`src/rtl/div_ratio_sequencer_if.sv`:
```
// Configuration/status bundle for the even clock-divider sequencer.
// master: the configuring agent; slave: the sequencer itself.
interface div_ratio_sequencer_if #(
  parameter int CNT_W = 8
);
  logic             cfg_valid;
  logic             cfg_ready;
  logic             cfg_en;
  logic [CNT_W-1:0] cfg_half;
  logic             div_out;
  logic             rise_pulse;
  logic [CNT_W-1:0] cur_half;
  logic             busy;
  logic             cfg_err;

  modport master (
    output cfg_valid, cfg_en, cfg_half,
    input  cfg_ready, div_out, rise_pulse, cur_half, busy, cfg_err
  );

  modport slave (
    input  cfg_valid, cfg_en, cfg_half,
    output cfg_ready, div_out, rise_pulse, cur_half, busy, cfg_err
  );
endinterface

```
`src/rtl/div_ratio_sequencer.sv`:
```
// Run-time controller for the even clock divider. Produces a 50%-duty
// divided enable whose half-period is cur_half clk cycles. New settings
// are buffered in a single pending entry and only take effect at the end
// of a low phase (or immediately when stopped), so no runt pulses appear.
module div_ratio_sequencer #(
  parameter int CNT_W = 8
) (
  input logic                 clk,
  input logic                 resetn,
  div_ratio_sequencer_if.slave bus
);

  typedef enum logic [1:0] {
    ST_OFF  = 2'd0,
    ST_HIGH = 2'd1,
    ST_LOW  = 2'd2
  } state_t;

  // One buffered configuration request.
  typedef struct packed {
    logic             en;
    logic [CNT_W-1:0] half;
  } req_t;

  state_t           state;
  logic [CNT_W-1:0] cnt;
  logic [CNT_W-1:0] cur_half;
  req_t             pend;
  logic             pend_valid;
  logic             div_out;
  logic             rise_pulse;
  logic             cfg_err;

  logic             accept;
  logic             reject;
  logic             last;

  // Ready only while the pending slot is empty, so an accept can never
  // land on the same edge as an apply.
  assign accept = bus.cfg_valid && !pend_valid;
  // Enabling with a zero half-period has no meaningful waveform.
  assign reject = bus.cfg_en && (bus.cfg_half == '0);
  // Width-exact terminal compare; cur_half is never 0 in HIGH/LOW.
  assign last   = (cnt == (cur_half - CNT_W'(1)));

  // Sequencer FSM, pending buffer and all registered outputs.
  always_ff @(posedge clk) begin
    if (!resetn) begin
      state      <= ST_OFF;
      cnt        <= '0;
      cur_half   <= '0;
      pend       <= '0;
      pend_valid <= 1'b0;
      div_out    <= 1'b0;
      rise_pulse <= 1'b0;
      cfg_err    <= 1'b0;
    end else begin
      rise_pulse <= 1'b0;
      cfg_err    <= 1'b0;

      // Request intake: illegal requests complete the handshake but only
      // raise the error pulse.
      if (accept) begin
        if (reject) begin
          cfg_err <= 1'b1;
        end else begin
          pend_valid <= 1'b1;
          pend.en    <= bus.cfg_en;
          pend.half  <= bus.cfg_half;
        end
      end

      unique case (state)
        ST_OFF: begin
          cnt     <= '0;
          div_out <= 1'b0;
          if (pend_valid) begin
            pend_valid <= 1'b0;
            if (pend.en) begin
              state      <= ST_HIGH;
              cur_half   <= pend.half;
              div_out    <= 1'b1;
              rise_pulse <= 1'b1;
            end
          end
        end

        // Pending entries are deliberately held off during HIGH so the
        // current high pulse is never truncated.
        ST_HIGH: begin
          if (last) begin
            state   <= ST_LOW;
            cnt     <= '0;
            div_out <= 1'b0;
          end else begin
            cnt <= cnt + CNT_W'(1);
          end
        end

        ST_LOW: begin
          if (last) begin
            cnt <= '0;
            if (pend_valid) begin
              pend_valid <= 1'b0;
              if (pend.en) begin
                state      <= ST_HIGH;
                cur_half   <= pend.half;
                div_out    <= 1'b1;
                rise_pulse <= 1'b1;
              end else begin
                // Disable keeps the last ratio visible on cur_half.
                state   <= ST_OFF;
                div_out <= 1'b0;
              end
            end else begin
              state      <= ST_HIGH;
              div_out    <= 1'b1;
              rise_pulse <= 1'b1;
            end
          end else begin
            cnt <= cnt + CNT_W'(1);
          end
        end

        default: begin
          state   <= ST_OFF;
          cnt     <= '0;
          div_out <= 1'b0;
        end
      endcase
    end
  end

  assign bus.cfg_ready  = !pend_valid;
  assign bus.busy       = pend_valid;
  assign bus.div_out    = div_out;
  assign bus.rise_pulse = rise_pulse;
  assign bus.cur_half   = cur_half;
  assign bus.cfg_err    = cfg_err;

endmodule

```
`src/flat_wrapper.sv`:
```
// flat-port wrapper written by rule: the top's interface ports become plain ports
module div_ratio_sequencer_flat 
#(
  parameter int CNT_W = 8
)
  (clk, resetn, bus_cfg_valid, bus_cfg_en, bus_cfg_half, bus_cfg_ready, bus_div_out, bus_rise_pulse, bus_cur_half, bus_busy, bus_cfg_err);
  div_ratio_sequencer_if #(.CNT_W(CNT_W)) bus_i ();
  input logic clk;
  input logic resetn;
  input wire logic [$bits(bus_i.cfg_valid)-1:0] bus_cfg_valid;
  input wire logic [$bits(bus_i.cfg_en)-1:0] bus_cfg_en;
  input wire logic [$bits(bus_i.cfg_half)-1:0] bus_cfg_half;
  output wire logic [$bits(bus_i.cfg_ready)-1:0] bus_cfg_ready;
  output wire logic [$bits(bus_i.div_out)-1:0] bus_div_out;
  output wire logic [$bits(bus_i.rise_pulse)-1:0] bus_rise_pulse;
  output wire logic [$bits(bus_i.cur_half)-1:0] bus_cur_half;
  output wire logic [$bits(bus_i.busy)-1:0] bus_busy;
  output wire logic [$bits(bus_i.cfg_err)-1:0] bus_cfg_err;
  assign bus_i.cfg_valid = bus_cfg_valid;
  assign bus_i.cfg_en = bus_cfg_en;
  assign bus_i.cfg_half = bus_cfg_half;
  assign bus_cfg_ready = bus_i.cfg_ready;
  assign bus_div_out = bus_i.div_out;
  assign bus_rise_pulse = bus_i.rise_pulse;
  assign bus_cur_half = bus_i.cur_half;
  assign bus_busy = bus_i.busy;
  assign bus_cfg_err = bus_i.cfg_err;
  div_ratio_sequencer #(.CNT_W(CNT_W)) u_core (.clk(clk), .resetn(resetn), .bus(bus_i));
endmodule
```
`config.mk`:
```
export PLATFORM = ihp-sg13g2
export DESIGN_NAME = div_ratio_sequencer_flat
export DESIGN_NICKNAME = d
export VERILOG_FILES = /design/src/rtl/div_ratio_sequencer_if.sv /design/src/rtl/div_ratio_sequencer.sv /design/src/flat_wrapper.sv
export SDC_FILE = /design/constraint.sdc
export NUM_CORES = 1
export LEC_CHECK = 0
export BUFFER_PORTS_ARGS = -buffer_cell sg13g2_buf_2
export CORE_MARGIN = 30
export CORE_UTILIZATION = 45
export CTS_CLUSTER_SIZE = 5
export DETAILED_ROUTE_END_ITERATION = 16
export PLACE_DENSITY = 0.68
export SLEW_MARGIN = 20
export SYNTH_ARGS = -nofsm -noshare
export SYNTH_HDL_FRONTEND = slang
export SYNTH_SLANG_ARGS = --single-unit
```
`constraint.sdc`:
```
create_clock -name clk -period 1.9 [get_ports clk]
set_clock_uncertainty 0.2 [all_clocks]
set_input_delay 0.475 -clock clk [delete_from_list [all_inputs] [get_ports clk]]
set_output_delay 0.475 -clock clk [all_outputs]
set_load 0.01 [all_outputs]
```
==> results of run 1 <==
[flip-flops by register name (all words and copies together), names as in the netlist]
name	count
u_core.bus.cur_half	8
u_core.state	2
u_core.bus.rise_pulse	1
u_core.pend	9
u_core.cnt	8
u_core.bus.busy	1
u_core.bus.div_out	1
u_core.bus.cfg_err	1
[Yosys cell counts]
cell type  number  area (µm²)
buf_2           1        9.07
nor3_1          4        36.3
inv_1           9        49.0
buf_4           2        29.0
mux2_1         10         181
and3_1          1        12.7
a21oi_1        10        90.7
nor2b_1        10        90.7
a221oi_1        4        58.1
nand3_1         6        54.4
xnor2_1         6        87.1
and2_1         16         145
xor2_1          7         102
dfrbpq_1       31        1520
a22oi_1         4        43.4
nor4_2          1        21.8
nor2_1         18         131
nor3_2          1        16.3
nand2b_1        1        9.07
or3_1           1        12.7
a21o_1          2        25.4
nand2_1        17         123
nand4_1         5        54.4
nor4_1          1        10.9
buf_1           4        29.0
nand3b_1        1        12.7
tiehi           1        7.26
or2_1           1        9.07
o21ai_1         9        81.6
[cell type report]
cell class	count	area share, %
clock buffer	9	3.60
clock inverter	1	0.150
inverter	9	1.35
multi-input combinational	136	38.8
sequential	31	41.8
tie	31	6.20
timing repair buffer	34	8.00
[kinds of logic after synthesis]
logic type                share of synthesized area (%)
muxes                                              5.95
other                                             0.238
and+or+nand+nor                                    24.3
buffers and inverters                              3.81
xor gates and xnor gates                           6.18
AOI/OAI and AO/OA                                  9.81
DFF                                                49.8
[cell usage in the layout (no fill, tap or decap), drive strengths merged, types with 2 or more instances in the layout]
| master | synthesis | layout |
|---|---|---|
| and2 | 16 | 16 |
| a21oi | 10 | 10 |
| dfrbpq | 31 | 31 |
| nor2 | 18 | 18 |
| buf | 7 | 43 |
| nand4 | 5 | 5 |
| a221oi | 4 | 4 |
| nor4 | 2 | 2 |
| nand2 | 17 | 17 |
| tiehi | 1 | 31 |
| nand3 | 6 | 6 |
| o21ai | 9 | 9 |
| a22oi | 4 | 4 |
| nor2b | 10 | 10 |
| inv | 9 | 10 |
| a21o | 2 | 2 |
| mux2 | 10 | 10 |
| nor3 | 5 | 5 |
| xnor2 | 6 | 6 |
| xor2 | 7 | 7 |
[path summary, 6_finish.rpt]
path | from | to | slack [ps] | cells past startpoint
worst max-delay path | u_core.bus.cur_half[7] | u_core.bus.cur_half[1] | 190 | 7
worst min-delay path | u_core.pend[2] | u_core.pend[2] | 100 | 2
worst min register to register | u_core.pend[2] | u_core.pend[2] | 100 | 2
worst max register to register | u_core.bus.cur_half[7] | u_core.bus.cur_half[1] | 190 | 7
[layer usage]
layer / share of wire (%) / up-vias
Metal1: - / 752
Metal2: 52 / 557
Metal3: 47 / 11
Metal4: 1.3 / 0
Metal5: 0 / -
[metrics by stage]
step | hold WS [ps] | instances | worst slack, ps | power (mW) | utilization (%)
2_1_floorplan | 76.6 | 214 | 357 | 0.953 | -
3_3_place_gp | 84.7 | 241 | 226 | 0.975 | 53.6
3_5_place_dp | 91.0 | 241 | 199 | 0.975 | 53.6
4_1_cts | 101 | 251 | 171 | 1.30 | 55.7
5_1_grt | 111 | 251 | 94.6 | 1.34 | 55.7
6_report | 96.8 | 251 | 188 | 1.29 | 55.7
[power by group]
group / internal (mW) / switching, mW
clock: 0.174 / 0.150
combinational: 0.0237 / 0.0354
sequential: 0.901 / 0.00564
total: 1.10 / 0.191
[critical path: stages (launching register included)]
cell and delay [ps]:
dfrbpq_1 210, xor2_1 160, mux2_1 190, a221oi_1 180, or2_1 200, o21ai_1 90, buf_1 180, mux2_1 180
==> reports/metrics.yaml, run 1 <==
grt_use_metal2_pct: 8.65
ys_ff_latch: 31
metal4_length_um: 64
cts_tree: "done"
grt_pass1_wl_um: 7960
overflow: 0
die_area_um2: 20300
via_per_inst: 5.26
rsz0062_at_grt: "no"
clk_pin_slew_ps: 40
cts_buffers: 9
drt_iter0_drc: 41
drive_gt1_share_pct: 13.9
gr-max-usage-layer: "Metal2"
final_area_um2: 3630
hpwlAfterDp_um: 4020
clk_latency_ps: 220
dr_total_vias: 1320
max_freq_mhz: 584
grt_antenna_before_repair: 0
die_w_um: 142
finalSetupTns_ps: 0
synth_area_per_cell_um2: 16.6
gr-usage-all-layers_pct: 3.66
place.gp.congestion: 0.506
powerDensity_nw_per_um2: 356
die_h_um: 142
start_util_pct: 46.8
p_leak_nw: 194
pin_count: 25
outcome: "finished, final reports clean"
cts_resized: 0
hold_buffers: 0
period_needed_ps: 1710
wl_metal3_um: 2390
period_share_pct: 90.1
syn_inst: 184
grt_pass1_vias: 1394
htree_levels: 3
final-hold-violation-count: 0
syn-cell-area_um2: 3050
drcViolationCount: 0
n_fill_cell: 374
place_area_um2: 3490
crit_arrival_ps: 1610
antenna_cells: 0
wl_metal2_um: 2620
num_rows: 21
synth.distinct_cells: 29
nets: 264
cts_root_buffer: "buf_4"
multi_input_area_um2: 1410
drv_fanout: 0
tightest_slew_ps: 221
max_slew_margin_pct: 91.2
cts.sinks: 31
cts_setup_buffers: 0
grt_use_metal4_pct: 0
critPathKind: "register to register"
tap-cell-count: 0
yosysWarningCount: 1
syn_to_final_growth_pct: 18.9
wl_per_cell_um: 20.2
core_area_um2: 6520
grt_max_degree: 9
cp.required_ps: 1800
endpoint_kind: "register"
cap_violations: 0
portBuffers: 24
clock_path_buffers: 2
slew_viol_final: 0
drt-total-wl_um: 5080
setup_viol: 0
gr-usage-metal3_pct: 6.26
ys_seq_area_share_pct: 49.8
crit_path_start_kind: "register"
peakVddDrop_mv: 1.76
drt-pass1-iter-count: 4
hold_class: "register to register"
antenna_left: 0
cp_max_fo: 8
regArea_um2: 1520
(Power assumes the default switching activity.)
==> inputs of run 2 (changes only) <==
--- a/config.mk
+++ b/config.mk
@@ -10,6 +10,7 @@
 export CORE_UTILIZATION = 45
 export CTS_CLUSTER_SIZE = 5
 export DETAILED_ROUTE_END_ITERATION = 16
+export MAX_ROUTING_LAYER = Metal4
 export PLACE_DENSITY = 0.68
 export SLEW_MARGIN = 20
 export SYNTH_ARGS = -nofsm -noshare
==> reports/metrics.yaml, run 2 (synthesis gave the netlist of run 1 again) <==
portBuffers: 24
power_frac_clock_pct: 25.2
final-hold-violation-count: 0
internal_power_mw: 1.10
die_h_um: 142
seq_power_share_pct: 70.3
tightest_slew_ps: 221
antenna_left: 0
core_area_um2: 6520
period_needed_ps: 1710
cts_tree: "done"
antenna_cells: 0
crit_arrival_ps: 1620
drive_gt1_share_pct: 13.9
max_freq_mhz: 584
crit_path_start_kind: "register"
clk_pin_slew_ps: 40
outcome: "finished, final reports clean"
largest-register: "u_core.pend"
p_sw_mw: 0.191
p_sw_share_pct: 14.8
num_rows: 21
nets: 264
hpwlAfterDp_um: 4020
htree_levels: 3
fin_util_pct: 55.7
placed_cells: 241
start_util_pct: 46.8
reg.largest.list: "u_core.pend: 9 flops, u_core.bus.cur_half: 8 flops, u_core.cnt: 8 flops"
die_w_um: 142
place.gp.congestion: 0.626
wl_per_cell_um: 20.3
hold_class: "register to register"
dr_total_vias: 1323
cp_max_fo: 8
mostFrequentLayoutCells: "dfrbpq_1, tiehi, buf_2"
largest_reg_flops: 9
metal4_length_um: 54
grt_max_degree: 9
grt_pass1_wl_um: 7970
post-place-ws_ps: 199
powerDensity_nw_per_um2: 356
cts_buffers: 9
peakVddDrop_mv: 1.76
overflow: 0
cts_root_buffer: "buf_4"
endpoint_kind: "register"
tap-cell-count: 0
critPathKind: "register to register"
cts.sinks: 31
grt_pass1_vias: 1397
setup_viol: 0
fin_cells: 251
max_slew_margin_pct: 91.2
cap_violations: 0
die_area_um2: 20300
wl_metal3_um: 2390
r2r_slack_ps: 190
p_leak_nw: 194
n_fill_cell: 374
cp.required_ps: 1800
pin_count: 25
grt_antenna_before_repair: 0
final_area_um2: 3630
hold_buffers: 0
drcViolationCount: 0
cts_resized: 0
syn_to_final_growth_pct: 18.9
drt-total-wl_um: 5090
drt_iter0_drc: 37
via_per_inst: 5.27
clk_latency_ps: 220
gr-usage-all-layers_pct: 5.09
clock_path_buffers: 2
cts_setup_buffers: 0
slew_viol_final: 0
rsz0062_at_grt: "no"
power_frac_comb_pct: 4.6
period_share_pct: 90.2
setup_ws_ps: 187
drt-pass1-iter-count: 4
place_area_um2: 3490
finalSetupTns_ps: 0
drv_fanout: 0
wl_metal2_um: 2650
-- run 2: cell counts in the layout (fill, tap and decap cells not counted) --
Identical to the previous run, type by type.
-- run 2: final timing paths --
kind                            cells past startpoint              startpoint                     end
worst min register to register                      2          u_core.pend[2]          u_core.pend[2]
worst max register to register                      7  u_core.bus.cur_half[7]  u_core.bus.cur_half[1]
worst min-delay path                                2          u_core.pend[2]          u_core.pend[2]
worst max-delay path                                7  u_core.bus.cur_half[7]  u_core.bus.cur_half[1]
-- run 2: layout make-up --
class / instances / area, µm² / share of cell area [%]
tie cells: 31 / 225 / 6.20
flip-flops and latches: 31 / 1520 / 41.8
inverters: 9 / 49.0 / 1.35
multi-input cells: 136 / 1410 / 38.8
clock inverters: 1 / 5.44 / 0.150
repair buffers: 34 / 290 / 8.00
clock buffers: 9 / 131 / 3.60
-- run 2: worst max-delay path, stage by stage (launching register included) --
cell and delay [ps]:
dfrbpq_1 210, xor2_1 160, mux2_1 190, a221oi_1 180, or2_1 200, o21ai_1 90
buf_1 190, mux2_1 180
-- run 2: through the flow --
step	hold WS [ps]	power, mW
after floorplan	76.6	0.953
after global placement	84.7	0.975
after detailed placement	91.0	0.975
after CTS	101	1.30
after global routing	111	1.34
final	96.5	1.29
-- run 2: per-layer routing --
| metal | vias up | GRT usage, % | share of wire (%) |
|---|---|---|---|
| Metal1 | 752 | - | - |
| Metal2 | 559 | 8.69 | 52 |
| Metal3 | 12 | 6.24 | 47 |
| Metal4 | 0 | 0 | 1.1 |
| Metal5 | - | - | 0 |
-- run 2: power groups by stage --
| stage | sequential [mW] | clock [mW] | combinational, mW |
|---|---|---|---|
| 2_1_floorplan | 0.915 | 0 | 0.0384 |
| 3_3_place_gp | 0.916 | 0 | 0.0588 |
| 3_5_place_dp | 0.916 | 0 | 0.0590 |
| 4_1_cts | 0.906 | 0.339 | 0.0593 |
| 5_1_grt | 0.907 | 0.365 | 0.0669 |
| 6_report | 0.906 | 0.325 | 0.0591 |
==> inputs of run 3 (changes only) <==
--- a/config.mk
+++ b/config.mk
@@ -12,6 +12,7 @@
 export DETAILED_ROUTE_END_ITERATION = 16
 export MAX_ROUTING_LAYER = Metal4
 export PLACE_DENSITY = 0.68
+export REMOVE_ABC_BUFFERS = 1
 export SLEW_MARGIN = 20
 export SYNTH_ARGS = -nofsm -noshare
 export SYNTH_HDL_FRONTEND = slang
==> reports/metrics.yaml, run 3 (synthesis gave the netlist of run 1 again) <==
antenna_left: 0
seq_power_share_pct: 70.1
mostFrequentLayoutCells: "dfrbpq_1, tiehi, buf_2"
cts_root_buffer: "buf_4"
period_needed_ps: 1690
clock_path_buffers: 2
max_freq_mhz: 593
cts.sinks: 31
place_area_um2: 3490
cap_violations: 0
rsz0062_at_grt: "no"
syn_to_final_growth_pct: 18.9
power_frac_clock_pct: 25.4
grt_use_metal4_pct: 0
cp_max_fo: 8
crit_path_start_kind: "register"
gr-usage-all-layers_pct: 4.94
largest_reg_flops: 9
critPathKind: "register to register"
largest-register: "u_core.pend"
num_rows: 21
core_area_um2: 6520
crit_arrival_ps: 1590
hold_class: "register to register"
reg.largest.list: "u_core.pend: 9 flops, u_core.bus.cur_half: 8 flops, u_core.cnt: 8 flops"
internal_power_mw: 1.10
cts_resized: 0
grt_pass1_vias: 1330
nets: 264
clk_latency_ps: 220
outcome: "finished, final reports clean"
tap-cell-count: 0
hold_buffers: 0
peakVddDrop_mv: 3.41
drcViolationCount: 0
endpoint_kind: "register"
cts_setup_buffers: 0
cts_buffers: 9
grt_max_degree: 9
gr-usage-metal3_pct: 5.73
overflow: 0
gr-max-usage-layer: "Metal2"
clk_pin_slew_ps: 40
cp.required_ps: 1810
grt_use_metal2_pct: 8.87
drv_fanout: 0
dr_total_vias: 1298
wl_per_cell_um: 19.6
p_sw_mw: 0.194
finalSetupTns_ps: 0
portBuffers: 24
p_sw_share_pct: 15.0
tightest_slew_ps: 215
grt_antenna_before_repair: 0
place.gp.congestion: 0.627
drt-pass1-iter-count: 4
htree_levels: 3
drive_gt1_share_pct: 13.9
power_frac_comb_pct: 4.5
worst_hold_slack_ps: 97.5
start_util_pct: 46.8
period_share_pct: 88.8
powerDensity_nw_per_um2: 356
placed_cells: 241
die_area_um2: 20300
antenna_cells: 0
drt_iter0_drc: 33
cts_tree: "done"
slew_viol_final: 0
max_slew_margin_pct: 91.4
p_leak_nw: 192
final-hold-violation-count: 0
drt-total-wl_um: 4930
pin_count: 25
via_per_inst: 5.17
setup_viol: 0
die_w_um: 142
total_power_mw: 1.29
final_area_um2: 3630
r2r_slack_ps: 210
grt_pass1_wl_um: 7780
hpwlAfterDp_um: 3920
die_h_um: 142
fin_cells: 251
==> run 3: cell counts in the layout (fill, tap and decap cells not counted) <==
No cell type changed its count.
==> run 3: cell type report <==
type                    count  area, µm²
inverters                   9       49.0
tie cells                  31        225
repair buffers             34        290
clock buffers               9        131
flip-flops and latches     31       1520
fillers                   382       2890
multi-input cells         136       1410
clock inverters             1       5.44
==> run 3: per-layer routing <==
metal | vias to the layer above | wire length, µm
Metal3 | 7 | 2220
Metal5 | - | 0
Metal4 | 0 | 21
Metal1 | 758 | -
Metal2 | 533 | 2680
==> run 3: path summary, 6_finish.rpt <==
kind                            depth (start not counted)                endpoint                   start
worst max-delay path                                    7  u_core.bus.cur_half[7]  u_core.bus.cur_half[7]
worst min-delay path                                    2          u_core.pend[2]          u_core.pend[2]
worst max register to register                          7  u_core.bus.cur_half[7]  u_core.bus.cur_half[7]
worst min register to register                          2          u_core.pend[2]          u_core.pend[2]
==> run 3: worst max-delay path, stage by stage (launching register included) <==
cell and delay (ps):
dfrbpq_1 210, xor2_1 170, mux2_1 190, a221oi_1 160
or2_1 190, o21ai_1 90, buf_1 180, mux2_1 170
==> run 3: through the flow <==
step                worst slack [ps]  util, %
floorplan                        248        -
global placement                 230     53.6
detailed placement               212     53.6
CTS                              194     55.7
global route                    87.3     55.7
finish                           213     55.7
==> run 3: power by group through the flow <==
stage                     combinational (mW)  clock, mW  sequential [mW]
after global routing                  0.0674      0.363            0.907
after detailed placement              0.0586          0            0.916
after floorplan                       0.0341          0            0.915
after CTS                             0.0589      0.342            0.906
after global placement                0.0586          0            0.916
final                                 0.0587      0.328            0.906
